===== src/rtl/if_fetch_unit_if.sv =====
// IF-stage bundle: hazard/redirect inputs, instruction-memory handshake and IF/ID latch outputs.
// master = fetch unit side, slave = pipeline/memory environment side.
interface if_fetch_unit_if #(
   parameter int IMEM_AW = 8
);
   logic               stall;
   logic               pcsrc;
   logic [31:0]        branch_target;
   logic               imem_req;
   logic [IMEM_AW-1:0] imem_addr;
   logic               imem_ready;
   logic [31:0]        imem_rdata;
   logic [31:0]        pc;
   logic [31:0]        if_id_npc;
   logic [31:0]        if_id_instr;
   logic               if_id_valid;

   modport master (
      input  stall, pcsrc, branch_target, imem_ready, imem_rdata,
      output imem_req, imem_addr, pc, if_id_npc, if_id_instr, if_id_valid
   );

   modport slave (
      output stall, pcsrc, branch_target, imem_ready, imem_rdata,
      input  imem_req, imem_addr, pc, if_id_npc, if_id_instr, if_id_valid
   );
endinterface


===== src/rtl/if_fetch_unit.sv =====
// MIPS IF stage: owns PC, drives a req/ready imem port, fills IF/ID; 1 cycle per fetch plus memory waits.
// A stall parks a returned word in HOLD; a redirect during a pending request drains it in DRAIN.
module if_fetch_unit #(
   parameter logic [31:0] RESET_PC = 32'h0000_0000,
   parameter int          IMEM_AW  = 8
) (
   input logic           clk,
   input logic           rst,
   if_fetch_unit_if.master bus
);

   typedef enum logic [1:0] {
      S_FETCH = 2'd0,
      S_HOLD  = 2'd1,
      S_DRAIN = 2'd2
   } state_t;

   state_t             r_state;
   state_t             w_state_n;
   logic [31:0]        r_pc;
   logic [31:0]        w_pc_n;
   logic [31:0]        r_hold_instr;
   logic [31:0]        w_hold_instr_n;
   logic [IMEM_AW-1:0] r_drain_addr;
   logic [IMEM_AW-1:0] w_drain_addr_n;
   logic [31:0]        r_npc;
   logic [31:0]        w_npc_n;
   logic [31:0]        r_instr;
   logic [31:0]        w_instr_n;
   logic               r_valid;
   logic               w_valid_n;

   logic [31:0]        w_pc_plus4;
   logic [IMEM_AW-1:0] w_pc_word;

   assign w_pc_plus4 = r_pc + 32'd4;
   assign w_pc_word  = r_pc[IMEM_AW+1:2];

   // Request side depends only on state/registers (and reset), never on ready/stall/pcsrc.
   assign bus.imem_req    = rst && (r_state != S_HOLD);
   assign bus.imem_addr   = (r_state == S_DRAIN) ? r_drain_addr : w_pc_word;
   assign bus.pc          = r_pc;
   assign bus.if_id_npc   = r_npc;
   assign bus.if_id_instr = r_instr;
   assign bus.if_id_valid = r_valid;

   always_comb begin
      w_state_n      = r_state;
      w_pc_n         = r_pc;
      w_hold_instr_n = r_hold_instr;
      w_drain_addr_n = r_drain_addr;
      w_npc_n        = r_npc;
      w_instr_n      = r_instr;
      w_valid_n      = r_valid;

      case (r_state)
         S_FETCH: begin
            if (bus.pcsrc) begin
               w_pc_n    = bus.branch_target;
               w_npc_n   = 32'h0;
               w_instr_n = 32'h0;
               w_valid_n = 1'b0;
               if (!bus.imem_ready) begin
                  w_drain_addr_n = w_pc_word;
                  w_state_n      = S_DRAIN;
               end
            end else if (bus.imem_ready) begin
               w_pc_n = w_pc_plus4;
               if (bus.stall) begin
                  w_hold_instr_n = bus.imem_rdata;
                  w_state_n      = S_HOLD;
               end else begin
                  w_npc_n   = w_pc_plus4;
                  w_instr_n = bus.imem_rdata;
                  w_valid_n = 1'b1;
               end
            end else if (!bus.stall) begin
               w_npc_n   = 32'h0;
               w_instr_n = 32'h0;
               w_valid_n = 1'b0;
            end
         end

         S_HOLD: begin
            if (bus.pcsrc) begin
               w_pc_n    = bus.branch_target;
               w_npc_n   = 32'h0;
               w_instr_n = 32'h0;
               w_valid_n = 1'b0;
               w_state_n = S_FETCH;
            end else if (!bus.stall) begin
               // PC was already advanced when the word was parked, so it is this word's npc.
               w_npc_n   = r_pc;
               w_instr_n = r_hold_instr;
               w_valid_n = 1'b1;
               w_state_n = S_FETCH;
            end
         end

         S_DRAIN: begin
            if (bus.imem_ready) begin
               w_state_n = S_FETCH;
            end
            if (bus.pcsrc) begin
               w_pc_n    = bus.branch_target;
               w_npc_n   = 32'h0;
               w_instr_n = 32'h0;
               w_valid_n = 1'b0;
            end else if (!bus.stall) begin
               w_npc_n   = 32'h0;
               w_instr_n = 32'h0;
               w_valid_n = 1'b0;
            end
         end

         default: begin
            w_state_n = S_FETCH;
         end
      endcase
   end

   always_ff @(posedge clk) begin
      if (!rst) begin
         r_state      <= S_FETCH;
         r_pc         <= RESET_PC;
         r_hold_instr <= 32'h0;
         r_drain_addr <= '0;
         r_npc        <= 32'h0;
         r_instr      <= 32'h0;
         r_valid      <= 1'b0;
      end else begin
         r_state      <= w_state_n;
         r_pc         <= w_pc_n;
         r_hold_instr <= w_hold_instr_n;
         r_drain_addr <= w_drain_addr_n;
         r_npc        <= w_npc_n;
         r_instr      <= w_instr_n;
         r_valid      <= w_valid_n;
      end
   end

endmodule

===== src/flat_wrapper.sv =====
// flat-port wrapper written by rule: the top's interface ports become plain ports
module if_fetch_unit_flat 
#(
   parameter logic [31:0] RESET_PC = 32'h0000_0000,
   parameter int          IMEM_AW  = 8
)
  (clk, rst, bus_stall, bus_pcsrc, bus_branch_target, bus_imem_ready, bus_imem_rdata, bus_imem_req, bus_imem_addr, bus_pc, bus_if_id_npc, bus_if_id_instr, bus_if_id_valid);
  if_fetch_unit_if #(.IMEM_AW(IMEM_AW)) bus_i ();
  input logic clk;
  input logic rst;
  input wire logic [$bits(bus_i.stall)-1:0] bus_stall;
  input wire logic [$bits(bus_i.pcsrc)-1:0] bus_pcsrc;
  input wire logic [$bits(bus_i.branch_target)-1:0] bus_branch_target;
  input wire logic [$bits(bus_i.imem_ready)-1:0] bus_imem_ready;
  input wire logic [$bits(bus_i.imem_rdata)-1:0] bus_imem_rdata;
  output wire logic [$bits(bus_i.imem_req)-1:0] bus_imem_req;
  output wire logic [$bits(bus_i.imem_addr)-1:0] bus_imem_addr;
  output wire logic [$bits(bus_i.pc)-1:0] bus_pc;
  output wire logic [$bits(bus_i.if_id_npc)-1:0] bus_if_id_npc;
  output wire logic [$bits(bus_i.if_id_instr)-1:0] bus_if_id_instr;
  output wire logic [$bits(bus_i.if_id_valid)-1:0] bus_if_id_valid;
  assign bus_i.stall = bus_stall;
  assign bus_i.pcsrc = bus_pcsrc;
  assign bus_i.branch_target = bus_branch_target;
  assign bus_i.imem_ready = bus_imem_ready;
  assign bus_i.imem_rdata = bus_imem_rdata;
  assign bus_imem_req = bus_i.imem_req;
  assign bus_imem_addr = bus_i.imem_addr;
  assign bus_pc = bus_i.pc;
  assign bus_if_id_npc = bus_i.if_id_npc;
  assign bus_if_id_instr = bus_i.if_id_instr;
  assign bus_if_id_valid = bus_i.if_id_valid;
  if_fetch_unit #(.RESET_PC(RESET_PC), .IMEM_AW(IMEM_AW)) u_core (.clk(clk), .rst(rst), .bus(bus_i));
endmodule

===== config.mk =====
export PLATFORM = ihp-sg13g2
export DESIGN_NAME = if_fetch_unit_flat
export DESIGN_NICKNAME = d
export VERILOG_FILES = /design/src/rtl/if_fetch_unit_if.sv /design/src/rtl/if_fetch_unit.sv /design/src/flat_wrapper.sv
export SDC_FILE = /design/constraint.sdc
export NUM_CORES = 1
export LEC_CHECK = 0
export ABC_AREA = 1
export ABC_CLOCK_PERIOD_IN_PS = 2400
export BUFFER_PORTS_ARGS = -buffer_cell sg13g2_buf_2
export CORE_MARGIN = 30
export CORE_UTILIZATION = 40
export DETAILED_ROUTE_END_ITERATION = 16
export GPL_ROUTABILITY_DRIVEN = 0
export PLACE_DENSITY = 0.68
export RECOVER_POWER = 100
export SYNTH_ARGS = -nofsm -noshare
export SYNTH_HDL_FRONTEND = slang
export SYNTH_SLANG_ARGS = --single-unit

===== constraint.sdc =====
create_clock -name clk -period 2.4 [get_ports clk]
set_input_delay 0.72 -clock clk [delete_from_list [all_inputs] [get_ports clk]]
set_output_delay 0.72 -clock clk [all_outputs]
set_load 0.05 [all_outputs]

-- Word-level counts from Yosys, hierarchy flattened
Cells that the tools add are included.
- $add $sub $neg: 1
- bitwise gates (word level): 2
- reduce and logical (&&, ||, !) cells: 10
- equal/unequal tests: 10
- multiplexer cells: 36
- operators with widths (kind ; number):
    two-way mux 32 bit ; 17
    case mux 32 bit (3 select lines) ; 2
    case mux 32 bit (2 select lines) ; 1
    adder 32 x 3 -> 32 bit (second input constant) ; 1
    two-way mux 2 bit ; 7
    inequality test 3 bit (second input constant) ; 4
    AND reduction 3 bit ; 3
    two-way mux 8 bit ; 1
    two-way mux 1 bit ; 6
    case mux 2 bit (3 select lines) ; 1
    AND reduction 5 bit ; 1
    inequality test 2 x 1 -> 1 bit (second input constant) ; 2
    inequality test 4 bit (second input constant) ; 1
    AND reduction 4 bit ; 1
    case mux 1 bit (3 select lines) ; 1
    nonzero test 3 bit ; 1
    equality test 2 x 1 -> 1 bit (second input constant) ; 1
    equality test 2 bit (second input constant) ; 1
    zero test 2 bit ; 1
    inequality test 2 bit (second input constant) ; 1
    NOT 1 bit ; 2
    nonzero test 2 bit ; 1
    OR reduction 2 bit ; 1
    logical AND 1 bit ; 1
- word-level logic and storage cells: 66
- input bits: 69
- flip-flop bits (word level): 139
- output and inout bits: 106

-- Logic depth before layout (Yosys ltp)
Gate-level depths: netlist of the first run.
- word-level depth: 5
- depth in mapped cells: 19
- depth with buffers taken out: 18

-- Least setup slack after synthesis of the first run
Ideal clock, no wire load.
- path kind: register to register
- start: reg u_core.r_pc[3] (netlist: u_core.bus.pc[3])
- end: reg u_core.r_pc[31] (netlist: u_core.bus.pc[31])
- data arrival time: 2.727 ns
- data required time: 2.274 ns
- setup slack: -0.453 ns
- library setup time: 0.126 ns
- path buffers: 1
- cell stages (with the launch flop): 18
- period minus slack after synthesis: 2.853 ns
- path through: dfrbpq_1 -> buf_8 -> nand2_2 -> nor3_2 -> nand4_1 -> nor3_2 -> nand4_1 -> nor3_2 -> nand4_1 -> nor3_2 -> nand3_1 -> nor3_2 -> nand3_1 -> nor3_2 -> nand2_2 -> xnor2_1 -> o21ai_1 -> a21oi_1
- cells in the longest elaborated chain, start to end: 4
- RTL lines (what ; RTL line ; RTL):
    start: declaration ; if_fetch_unit.sv:20 ; logic [31:0] r_pc;
    start signal: assignment ; if_fetch_unit.sv:133 ; r_pc <= w_pc_n;
    adder 32 x 3 -> 32 bit ; if_fetch_unit.sv:36 ; assign w_pc_plus4 = r_pc + 32'd4;
    two-way mux 32 bit ; if_fetch_unit.sv:67 ; end else if (bus.imem_ready) begin
    two-way mux 32 bit ; if_fetch_unit.sv:58 ; if (bus.pcsrc) begin
    case mux 32 bit (2 select lines) ; if_fetch_unit.sv:56 ; case (r_state)
No other way between the ends. The select of a mux whose other input is x is not followed.
A chain may end at the register's enable or synchronous reset.

-- Final worst setup path of the first run
- start: reg u_core.r_pc[3] (netlist: u_core.bus.pc[3])
- end: reg u_core.r_npc[31] (netlist: u_core.bus.if_id_npc[31])
- cells in the longest elaborated chain, start to end: 5
- RTL lines (what ; RTL line ; RTL):
    adder 32 x 3 -> 32 bit ; if_fetch_unit.sv:36 ;
    two-way mux 32 bit ; if_fetch_unit.sv:69 ; if (bus.stall) begin
    two-way mux 32 bit ; if_fetch_unit.sv:67 ;
    two-way mux 32 bit ; if_fetch_unit.sv:58 ;
    case mux 32 bit (3 select lines) ; if_fetch_unit.sv:56 ;
    end signal: assignment ; if_fetch_unit.sv:136 ; r_npc <= w_npc_n;
    end: declaration ; if_fetch_unit.sv:26 ; logic [31:0] r_npc;
No other way between the ends. The select of a mux whose other input is x is not followed.

==> results of run 1 <==
[cells by family (layout without fill, tap and decap cells)]
group	after synthesis	in the layout
AOI/OAI and AO/OA	366	366
and+or+nand+nor	249	249
buffers and inverters	199	493
DFF	139	139
xor gates and xnor gates	19	19
other	1	139
[layout make-up]
class                      instances  area (um^2)  share of cell area [%]
tie                              139         1010                    5.46
clock buffer                      49         1500                    8.14
timing repair buffer             310         2500                    13.5
sequential                       139         6820                    36.9
clock inverter                    11         59.9                   0.324
multi-input combinational        634         5910                    32.0
inverter                         123          675                    3.65
[layout by cell type (no fill, tap or decap), types with 28 or more instances in the layout]
cell and count:
sg13g2_buf_2 122, sg13g2_a21oi_1 168, sg13g2_nand2b_1 40, sg13g2_nor2_1 34, sg13g2_o21ai_1 126, sg13g2_tiehi 139
sg13g2_nand2_1 106, sg13g2_inv_1 131, sg13g2_buf_8 34, sg13g2_buf_1 185, sg13g2_a22oi_1 33, sg13g2_a221oi_1 28
sg13g2_nand3_1 28, sg13g2_dfrbpq_1 135
[repair_timing]
item | CTS | global route
pin swaps | 0 | 2
setup buffers | 1 | 8
gates resized for setup | 0 | 3
setup endpoints to repair | 2 | 11
endpoints found under the hold margin | 0 | 0
[Yosys cell counts]
master / count
sg13g2_nand2b_2: 1
sg13g2_nand2b_1: 40
sg13g2_buf_1: 72
sg13g2_nand4_1: 3
sg13g2_nand2_2: 3
sg13g2_inv_1: 123
sg13g2_a21o_1: 10
sg13g2_nand2_1: 106
sg13g2_nor3_1: 11
sg13g2_o21ai_1: 126
sg13g2_and2_1: 5
sg13g2_nand3_1: 28
sg13g2_tiehi: 1
sg13g2_nor2b_1: 12
sg13g2_a21oi_1: 168
sg13g2_dfrbpq_1: 139
sg13g2_buf_2: 2
sg13g2_buf_8: 1
sg13g2_xor2_1: 3
sg13g2_buf_4: 1
sg13g2_nor2_1: 34
sg13g2_a21oi_2: 1
sg13g2_xnor2_1: 16
sg13g2_a22oi_1: 33
sg13g2_nor3_2: 6
sg13g2_a221oi_1: 28
[worst register-to-register path, delay by kind of cell (launching register included)]
kind                   cells  stage delay, ns
AOI/OAI and AO/OA          1            0.05
buffers and inverters      4            0.42
DFF                        1            0.18
and+or+nand+nor           16            1.52
[layer usage]
layer | GRT usage (%) | routed length, um
Metal2 | 18.7 | 18500
Metal4 | 0.331 | 1400
Metal3 | 13.3 | 17100
Metal5 | 0 | 12
[metrics by stage]
stage	worst slack, ns	util [%]	total power [mW]	cell area, um^2	std cells
global placement	0.0799	49.1	4.16	16900	1336
CTS	0.0451	53.7	7.03	18500	1397
global route	-0.120	53.6	7.23	18500	1405
floorplan	-0.349	-	3.89	15000	1111
finish	0.0856	53.6	6.99	18500	1405
detailed placement	0.0313	49.1	4.17	16900	1336
[power by group]
part	total (mW)	internal, mW	switching, mW
Sequential	3.37	3.31	0.0663
Clock	2.85	1.99	0.864
Combinational	0.765	0.221	0.544
[worst min-delay path by stage]
stage / cells after the start / from / endpoint / slack (ns)
2_1_floorplan: 2 / u_core.r_drain_addr[0] / u_core.r_drain_addr[0] / 0.27
3_3_place_gp: 2 / u_core.r_drain_addr[2] / u_core.r_drain_addr[2] / 0.28
3_5_place_dp: 2 / u_core.r_drain_addr[0] / u_core.r_drain_addr[0] / 0.28
4_1_cts: 2 / u_core.r_drain_addr[0] / u_core.r_drain_addr[0] / 0.29
5_1_grt: 2 / u_core.r_drain_addr[0] / u_core.r_drain_addr[0] / 0.30
6_report: 2 / u_core.r_drain_addr[0] / u_core.r_drain_addr[0] / 0.29
[sequential cells by signal (all words and copies together) (netlist names)]
register and count:
u_core.bus.if_id_instr 32, u_core.r_state 2, u_core.r_drain_addr 8, u_core.bus.if_id_npc 32, u_core.bus.if_id_valid 1, u_core.r_hold_instr 32
u_core.bus.pc 32
==> parameters.txt, run 1 <==
Parameter                              Value

Synthesis
  Yosys warns ... 1
  Share of the yosys chip area belonging to registers ... 48.7%
  Count of unique library cells instantiated by Yosys ... 26
  Fraction of the mapped netlist area in compound gates ... 25.6%
  Biggest area consumer among synthesized cells ... sg13g2_dfrbpq_1
  Number of storage elements in the synthesis netlist ... 139
  Synth top area share ... 48.7%
  Simple-gate share of the synthesized area ... 14.8%
  Summed instance area of the synthesized netlist ... 14,000 um^2
  Post-synthesis area per instance ... 14.4 um^2
  Mux cell area share after synthesis ... 0%
  Leading post-synthesis cells by cell area ... sg13g2_dfrbpq_1, sg13g2_a21oi_1, sg13g2_o21ai_1, sg13g2_nand2_1, sg13g2_inv_1
  Number of instances in the synthesized netlist ... 973
  Xor and xnor area share after synthesis ... 1.97%
  Combinational family with the most area after synthesis ... compound AO/OA/AOI/OAI gates

Power
  Cell Pwr Density ... 378 nW/um^2
  Peak VDD IR ... 7440 uV
  Lkg Pwr ... 1090 nW

Critical path
  Worst R2R End ... u_core.bus.if_id_npc[31]
  CP Cell Sequence ... nand2_2 -> nor3_2 -> nand4_1 -> buf_2 -> nor3_2 -> nand4_1 -> buf_2 -> nor3_2 -> nand4_1 -> nor3_2 -> nand3_1 -> nor3_2 -> nand3_1 -> buf_4 -> nor3_2 -> buf_1 -> nand3_1 -> nand3_1 -> nand2_1 -> nand2_2 -> a21oi_2
  Cell family with the largest share of critical-path delay ... simple AND/OR/NAND/NOR gates
  CP max stage cell ... sg13g2_dfrbpq_2
  Critical Path Source ... u_core.bus.pc[3]
  Worst Reg-to-Reg Cells ... 21
  Worst setup slack for register-to-register paths ... 0.09 ns
  Biggest cell delay along the critical path ... 0.18 ns
  Logic depth of the worst path, buffers included ... 21
  Worst setup path category ... reg2reg
  Endpoint arrival time on the critical path ... 2.56 ns
  Worst Setup End Kind ... flip-flop
  Bufs and invs on worst path ... 4
  Crit path max fanout ... 3
  Most prevalent standard cell on the critical path ... sg13g2_nor3_2
  Category of the worst setup path launch point ... flip-flop
  Beginning of the worst register-to-register path ... u_core.bus.pc[3]
  Endpoint of the worst setup timing path ... u_core.bus.if_id_npc[31]
  Required time of the critical path ... 2.64 ns

Outcome
  Violated checks ... fanout limit
  Run status ... complete, but fails checks

Timing
  Upper clock frequency limit ... 432 MHz
  Measured slew at the worst slew-check pin ... 0.374 ns
  Clock tree skew after final layout ... 0.0222 ns
  Max-slew headroom ... 85.1%
  Setup repair after global routing missed its margin ... yes
  Final-layout worst hold slack ... 0.285 ns
  Period Utilization, post-route ... 96.4%
  Fin Setup TNS ... 0 ns
  Final count of negative-setup-slack endpoints ... 0
  Final number of hold-violating endpoints ... 0
  Final min period ... 2.31 ns
  Final count of pins violating max slew ... 0
  Number of max-fanout violations in the final report ... 1

Floorplanning
  Floorplan die height ... 247 um
  Initial standard-cell utilization of the core ... 40.5%
  Number of tap cells inserted ... 0
  Total Die Area ... 61,000 um^2
  Die Width ... 247 um
  I/O pin count ... 175
  Core ar. ... 34,500 um^2
  Number of rows in the core area ... 49

Route
  DRT iter0 DRCs ... 381
  Post-detailed-route via-to-cell ratio ... 5.60
  Number of detailed-routing iterations run before antenna repair ... 4
  Overall via count from detail_route ... 7,873
  Remaining antenna violation count ... 0
  WL final ... 37,000 um
  Residual DRC count ... 0
  Average wire per standard cell ... 26.3 um

Global route
  Remaining global-route overflow ... 0
  Number of global-route vias before repair ... 7,980
  Overall Global Routing Usage ... 7.93%
  Initial antenna violation count ... 0
  Largest net degree at the start of global routing ... 17
  Global-route wire length before repair ... 55,600 um

Cells and area
  Nets ... 1,465
  Signed area change from the synthesized netlist to the final layout ... 32.2%
  Antenna diode instance count ... 0
  Share of cells above drive strength 1 ... 13.7%
  Fill cell total of the finished layout ... 2,031

Clock network
  Later-pin clock latency in the skew report ... 0.38 ns
  Number of sinks on the clock net ... 139
  CTS tree ... done
  Root Buffer Master ... sg13g2_buf_8
  CTS hold repair buffers ... 0
  CTS H-tree lvls ... 5
  Inserted Clock Buffers ... 49
  Number of buffers on the longest clock path ... 3
  Clock edge transition at the registers on the reported setup and hold paths ... 0.03 ns

Place
  Port bufs ... 174
  Final HPWL DP ... 29,200 um

Min path
  Class of the tightest hold or removal check ... reg2reg

Flow run
  Max Cap Violations ... 0
No activity file was read; power rests on OpenSTA's default activity.
==> inputs of run 2 (changes only) <==
--- a/config.mk
+++ b/config.mk
@@ -8,12 +8,14 @@
 export ABC_AREA = 1
 export ABC_CLOCK_PERIOD_IN_PS = 2400
 export BUFFER_PORTS_ARGS = -buffer_cell sg13g2_buf_2
+export CORE_ASPECT_RATIO = 0.7
 export CORE_MARGIN = 30
 export CORE_UTILIZATION = 40
 export DETAILED_ROUTE_END_ITERATION = 16
 export GPL_ROUTABILITY_DRIVEN = 0
 export PLACE_DENSITY = 0.68
 export RECOVER_POWER = 100
+export SKIP_CTS_REPAIR_TIMING = 1
 export SYNTH_ARGS = -nofsm -noshare
 export SYNTH_HDL_FRONTEND = slang
 export SYNTH_SLANG_ARGS = --single-unit
==> run 2 against run 1 <==
Against the previous run:
- the run ends with fanout limit, setup timing unresolved
- critical path type unchanged
- largest cell class unchanged
- clock power about the same
- sequential power about the same
- highest routed layer is now Metal4
- design area about the same
- critical path depth down 5
- combinational power up 0.8%
- worst setup slack worse by 0.28 ns
- global-route usage about the same
==> parameters.txt, run 2 (same netlist as run 1, synthesis figures left out) <==
Parameter                              Value

Power
  Net Sw Frac ... 21.3%
  Cell Pwr Density ... 380 nW/um^2
  Int Pwr ... 5.52 mW
  Clock power share ... 40.9%
  Sw Pwr ... 1.50 mW
  Fraction of power consumed by combinational cells ... 11.0%
  Peak VDD IR ... 11,700 uV
  Reg power frac ... 48.1%
  Lkg Pwr ... 1090 nW

Critical path
  Worst Setup End Kind ... flip-flop
  Beginning of the worst register-to-register path ... u_core.bus.pc[2]
  Most prevalent standard cell on the critical path ... sg13g2_nor3_2
  Required time of the critical path ... 2.63 ns
  Biggest cell delay along the critical path ... 0.21 ns
  Worst setup slack for register-to-register paths ... -0.20 ns
  Worst Reg-to-Reg Cells ... 16
  Logic depth of the worst path, buffers included ... 16
  Worst setup path category ... reg2reg
  Worst R2R End ... u_core.bus.pc[30]
  Category of the worst setup path launch point ... flip-flop
  Cell family with the largest share of critical-path delay ... simple AND/OR/NAND/NOR gates
  CP Cell Sequence ... nand2_2 -> nor3_2 -> nand4_1 -> nor3_2 -> nand4_1 -> nor3_2 -> nand4_1 -> nor3_2 -> nand3_1 -> nor3_2 -> nand3_1 -> nor3_2 -> buf_1 -> xor2_1 -> o21ai_1 -> a21oi_1
  CP max stage cell ... sg13g2_nand4_1
  Endpoint arrival time on the critical path ... 2.83 ns
  Bufs and invs on worst path ... 1
  Crit path max fanout ... 4

Floorplanning
  Core ar. ... 34,600 um^2
  Initial standard-cell utilization of the core ... 40.4%
  Total Die Area ... 61,300 um^2
  Number of rows in the core area ... 41
  Number of tap cells inserted ... 0
  Floorplan die height ... 216 um
  I/O pin count ... 175
  Die Width ... 283 um

Timing
  Clock tree skew after final layout ... 0.0139 ns
  Upper clock frequency limit ... 385 MHz
  Measured slew at the worst slew-check pin ... 0.406 ns
  Final min period ... 2.60 ns
  Period Utilization, post-route ... 108%
  Number of max-fanout violations in the final report ... 1
  Final count of pins violating max slew ... 0
  Setup repair after global routing missed its margin ... yes
  Final number of hold-violating endpoints ... 0
  Max-slew headroom ... 83.8%
  Setup WS post-layout ... -0.199 ns
  Final-layout worst hold slack ... 0.283 ns
  Final count of negative-setup-slack endpoints ... 11

Route
  Residual DRC count ... 0
  DRT iter0 DRCs ... 431
  Remaining antenna violation count ... 0
  WL final ... 37,900 um
  Post-detailed-route via-to-cell ratio ... 5.58
  Average wire per standard cell ... 26.9 um
  Number of detailed-routing iterations run before antenna repair ... 5
  Overall via count from detail_route ... 7,864

Clock network
  Number of buffers on the longest clock path ... 3
  CTS tree ... done
  Root Buffer Master ... sg13g2_buf_8
  Clock edge transition at the registers on the reported setup and hold paths ... 0.03 ns
  Number of sinks on the clock net ... 139
  Inserted Clock Buffers ... 49
  Later-pin clock latency in the skew report ... 0.37 ns
  CTS H-tree lvls ... 5

Cells and area
  Commonest non-fill, non-tap cells in the layout ... sg13g2_buf_1, sg13g2_a21oi_1, sg13g2_tiehi
  Most frequent standard cell in the layout excluding fill and tap cells ... sg13g2_buf_1
  Signed area change from the synthesized netlist to the final layout ... 32.1%
  Core occupancy in the finished layout ... 53.4%
  Share of cells above drive strength 1 ... 11.9%
  Antenna diode instance count ... 0
  Fill cell total of the finished layout ... 2,097
  Nets ... 1,469

Outcome
  Violated checks ... fanout limit, setup timing
  Run status ... complete, but fails checks

Min path
  Hold Crit Depth ... 2
  Class of the tightest hold or removal check ... reg2reg
  Hold Path Origin ... u_core.r_drain_addr[0]
  Hold Path End ... u_core.r_drain_addr[0]

Place
  Port bufs ... 174
  Worst slack after detailed placement ... -0.0146 ns
  Final HPWL DP ... 30,400 um

Global route
  Initial antenna violation count ... 0
  Global-route wire length before repair ... 56,300 um
  Number of global-route vias before repair ... 8,134
  Largest net degree at the start of global routing ... 17
  Overall Global Routing Usage ... 7.92%
  Remaining global-route overflow ... 0

Flow run
  Max Cap Violations ... 0
[run 2: cell count changes in the layout (fill, tap and decap cells not counted), sizes merged]
cell  change
buf       +5
[run 2: worst reg2reg max path, delay by kind of cell, from the launching register on]
kind | cells | stage delay [ns]
AND/OR/NAND/NOR | 12 | 1.87
AO/OA/AOI/OAI | 2 | 0.15
buffers and inverters | 1 | 0.13
XOR/XNOR | 1 | 0.13
flip-flops | 1 | 0.19
[run 2: power by group through the flow]
stage	combinational [mW]	clock [mW]	sequential (mW)
6_report	0.771	2.87	3.38
2_1_floorplan	0.349	0	3.54
5_1_grt	0.843	3.01	3.39
3_3_place_gp	0.772	0	3.40
4_1_cts	0.782	2.89	3.38
3_5_place_dp	0.779	0	3.40
[run 2: worst max-delay path by stage]
stage / from / end / slack, ns
floorplan: u_core.bus.pc[3] / u_core.bus.pc[31] / -0.35
global placement: u_core.bus.pc[4] / u_core.bus.if_id_npc[31] / 0.03
detailed placement: u_core.bus.pc[4] / u_core.bus.if_id_npc[31] / -0.01
CTS: u_core.bus.pc[4] / u_core.bus.if_id_npc[31] / -0.05
global route: u_core.bus.pc[2] / u_core.bus.pc[30] / -0.39
finish: u_core.bus.pc[2] / u_core.bus.pc[30] / -0.20
[run 2: metrics by stage]
step	total power, mW	cell area, um^2	TNS [ns]	cells
2_1_floorplan	3.89	15000	-3.14	1111
3_3_place_gp	4.17	17000	0	1343
3_5_place_dp	4.18	17000	-0.0304	1343
4_1_cts	7.05	18600	-0.124	1404
5_1_grt	7.24	18500	-4.13	1410
6_report	7.01	18500	-1.22	1410
[run 2: metal layers]
| layer | share of wire (%) | track usage, % | routed length [um] |
|---|---|---|---|
| Metal5 | 0 | 0 | 0 |
| Metal4 | 2.3 | 0.0414 | 887 |
| Metal3 | 49 | 14.3 | 18400 |
| Metal2 | 49 | 17.6 | 18600 |
[run 2: cell type report]
class,count,area [um^2],share of cell area (%)
Clock inverter,11,59.9,0.324
Tie cell,139,1010,5.46
Sequential cell,139,6820,36.9
Multi-Input combinational cell,634,5920,32.1
Clock buffer,50,1510,8.18
Timing Repair Buffer,314,2480,13.4
Inverter,123,670,3.63
==> inputs of run 3 (changes only) <==
--- a/config.mk
+++ b/config.mk
@@ -6,14 +6,14 @@
 export NUM_CORES = 1
 export LEC_CHECK = 0
 export ABC_AREA = 1
-export ABC_CLOCK_PERIOD_IN_PS = 2400
+export ABC_CLOCK_PERIOD_IN_PS = 2700
 export BUFFER_PORTS_ARGS = -buffer_cell sg13g2_buf_2
 export CORE_ASPECT_RATIO = 0.7
 export CORE_MARGIN = 30
 export CORE_UTILIZATION = 40
 export DETAILED_ROUTE_END_ITERATION = 16
 export GPL_ROUTABILITY_DRIVEN = 0
-export PLACE_DENSITY = 0.68
+export PLACE_DENSITY = 0.66
 export RECOVER_POWER = 100
 export SKIP_CTS_REPAIR_TIMING = 1
 export SYNTH_ARGS = -nofsm -noshare
==> constraint.sdc (replaced) <==
create_clock -name clk -period 2.7 [get_ports clk]
set_input_delay 0.81 -clock clk [delete_from_list [all_inputs] [get_ports clk]]
set_output_delay 0.81 -clock clk [all_outputs]
set_load 0.05 [all_outputs]
==> run 3 against run 2 <==
Against the previous run:
- die area is the same
- sequential cell count unchanged
- sequential power fell by 11%
- combinational power is 12% lower
- the flow finishes with violations (fanout limit)
- register-to-register slack gained 0.32 ns
- largest power group unchanged
==> parameters.txt, run 3 (same netlist as run 1, synthesis figures left out) <==
Parameter                              Value

Floorplanning
  Number of rows in the core area ... 41
  Number of tap cells inserted ... 0
  I/O pin count ... 175
  Floorplan die height ... 216 um
  Initial standard-cell utilization of the core ... 40.4%
  Total Die Area ... 61,300 um^2
  Core ar. ... 34,600 um^2
  Die Width ... 283 um

Route
  Remaining antenna violation count ... 0
  WL final ... 38,100 um
  Sum of Metal4 wire segment lengths after detailed routing ... 973 um
  Overall via count from detail_route ... 7,844
  Number of detailed-routing iterations run before antenna repair ... 4
  Residual DRC count ... 0
  Detailed-routed wire length on Metal3 ... 18,700 um
  Post-detailed-route via-to-cell ratio ... 5.61
  DRT iter0 DRCs ... 415
  Routed length on Metal2 ... 18,400 um
  Average wire per standard cell ... 27.2 um

Power
  Fraction of power consumed by combinational cells ... 10.9%
  Reg power frac ... 48.3%
  Power after layout ... 6.23 mW
  Cell Pwr Density ... 339 nW/um^2
  Clock power share ... 40.8%
  Int Pwr ... 4.90 mW
  Peak VDD IR ... 9650 uV
  Net Sw Frac ... 21.3%
  Lkg Pwr ... 1090 nW
  Sw Pwr ... 1.32 mW

Timing
  Final min period ... 2.58 ns
  Final-layout worst hold slack ... 0.284 ns
  Clock tree skew after final layout ... 0.0167 ns
  Fin Setup TNS ... 0 ns
  Number of max-fanout violations in the final report ... 1
  Upper clock frequency limit ... 388 MHz
  Setup repair after global routing missed its margin ... yes
  Measured slew at the worst slew-check pin ... 0.469 ns
  Setup WS post-layout ... 0.122 ns
  Period Utilization, post-route ... 95.5%
  Final count of pins violating max slew ... 0
  Max-slew headroom ... 81.3%
  Final count of negative-setup-slack endpoints ... 0
  Final number of hold-violating endpoints ... 0

Clock network
  Root Buffer Master ... sg13g2_buf_8
  Clock edge transition at the registers on the reported setup and hold paths ... 0.02 ns
  Later-pin clock latency in the skew report ... 0.38 ns
  Inserted Clock Buffers ... 49
  CTS H-tree lvls ... 5
  Number of sinks on the clock net ... 139
  CTS tree ... done
  Number of buffers on the longest clock path ... 3

Critical path
  Worst setup slack for register-to-register paths ... 0.12 ns
  Worst setup path category ... reg2reg
  Crit path max fanout ... 4
  Endpoint arrival time on the critical path ... 2.81 ns
  Category of the worst setup path launch point ... flip-flop
  Worst Reg-to-Reg Cells ... 16
  Worst R2R End ... u_core.bus.pc[30]
  Worst Setup End Kind ... flip-flop
  Required time of the critical path ... 2.94 ns
  Beginning of the worst register-to-register path ... u_core.bus.pc[2]

Global route
  Remaining global-route overflow ... 0
  Number of global-route vias before repair ... 8,003
  Overall Global Routing Usage ... 7.88%
  Largest net degree at the start of global routing ... 17
  Initial antenna violation count ... 0
  Global-route wire length before repair ... 56,100 um

Cells and area
  Share of cells above drive strength 1 ... 12.3%
  Commonest non-fill, non-tap cells in the layout ... sg13g2_buf_1, sg13g2_a21oi_1, sg13g2_tiehi
  Antenna diode instance count ... 0
  Core occupancy in the finished layout ... 53.1%
  Most frequent standard cell in the layout excluding fill and tap cells ... sg13g2_buf_1
  Nets ... 1,458
  Signed area change from the synthesized netlist to the final layout ... 31.5%

Outcome
  Violated checks ... fanout limit
  Run status ... complete, but fails checks

Min path
  Class of the tightest hold or removal check ... reg2reg
  Hold Path Origin ... u_core.r_drain_addr[0]
  Hold Path End ... u_core.r_drain_addr[0]
  Hold Crit Depth ... 2

Place
  Worst slack after detailed placement ... 0.0929 ns
  Final HPWL DP ... 30,300 um
  Port bufs ... 174

Flow run
  Max Cap Violations ... 0
## run 3: cell type report
| cell class | instances | area [um^2] |
|---|---|---|
| Fill cell | 2082 | 16200 |
| Multi-Input combinational cell | 634 | 5910 |
| Clock buffer | 50 | 1510 |
| Clock inverter | 11 | 59.9 |
| Sequential cell | 139 | 6820 |
| Timing Repair Buffer | 303 | 2400 |
| Inverter | 123 | 671 |
| Tie cell | 139 | 1010 |
## run 3: power groups by stage
stage | clock (mW) | sequential, mW | combinational [mW]
floorplan | 0 | 3.15 | 0.310
global route | 2.67 | 3.02 | 0.738
CTS | 2.56 | 3.01 | 0.687
global placement | 0 | 3.02 | 0.678
finish | 2.54 | 3.01 | 0.680
detailed placement | 0 | 3.03 | 0.684
## run 3: through the flow
step | instances | instance area [um^2]
5_1_grt | 1399 | 18400
3_3_place_gp | 1325 | 16800
2_1_floorplan | 1111 | 15000
3_5_place_dp | 1325 | 16800
4_1_cts | 1386 | 18400
6_report | 1399 | 18400
## run 3: how the worst max path moves through the flow
stage / startpoint / to / slack, ns
floorplan: u_core.bus.pc[3] / u_core.bus.pc[31] / -0.05
global placement: u_core.bus.pc[5] / u_core.bus.if_id_npc[31] / 0.17
detailed placement: u_core.bus.pc[5] / u_core.bus.if_id_npc[31] / 0.09
CTS: u_core.bus.pc[5] / u_core.bus.pc[30] / 0.07
global route: u_core.bus.pc[2] / u_core.bus.pc[31] / -0.08
finish: u_core.bus.pc[2] / u_core.bus.pc[30] / 0.12
## run 3: worst max-delay path, cell delays in order, from the launching register on
cell             delay, ns
sg13g2_dfrbpq_2       0.18
sg13g2_nand2_2        0.08
sg13g2_nor3_2         0.14
sg13g2_nand4_1        0.14
sg13g2_buf_2          0.12
sg13g2_nor3_2         0.09
sg13g2_nand4_1        0.16
sg13g2_nor3_2         0.16
sg13g2_nand4_1        0.20
sg13g2_nor3_2         0.18
sg13g2_nand3_1        0.15
sg13g2_nor3_2         0.15
sg13g2_nand3_1        0.19
sg13g2_nor3_2         0.19
sg13g2_xor2_1         0.18
sg13g2_o21ai_1        0.08
sg13g2_a21oi_1        0.08
## run 3: metal layers
metal	part of all wire, %	track usage, %	up-vias
Metal1	-	-	4106
Metal2	48	17.4	3588
Metal3	49	14.2	148
Metal4	2.6	0.221	2
Metal5	0.010	0	-
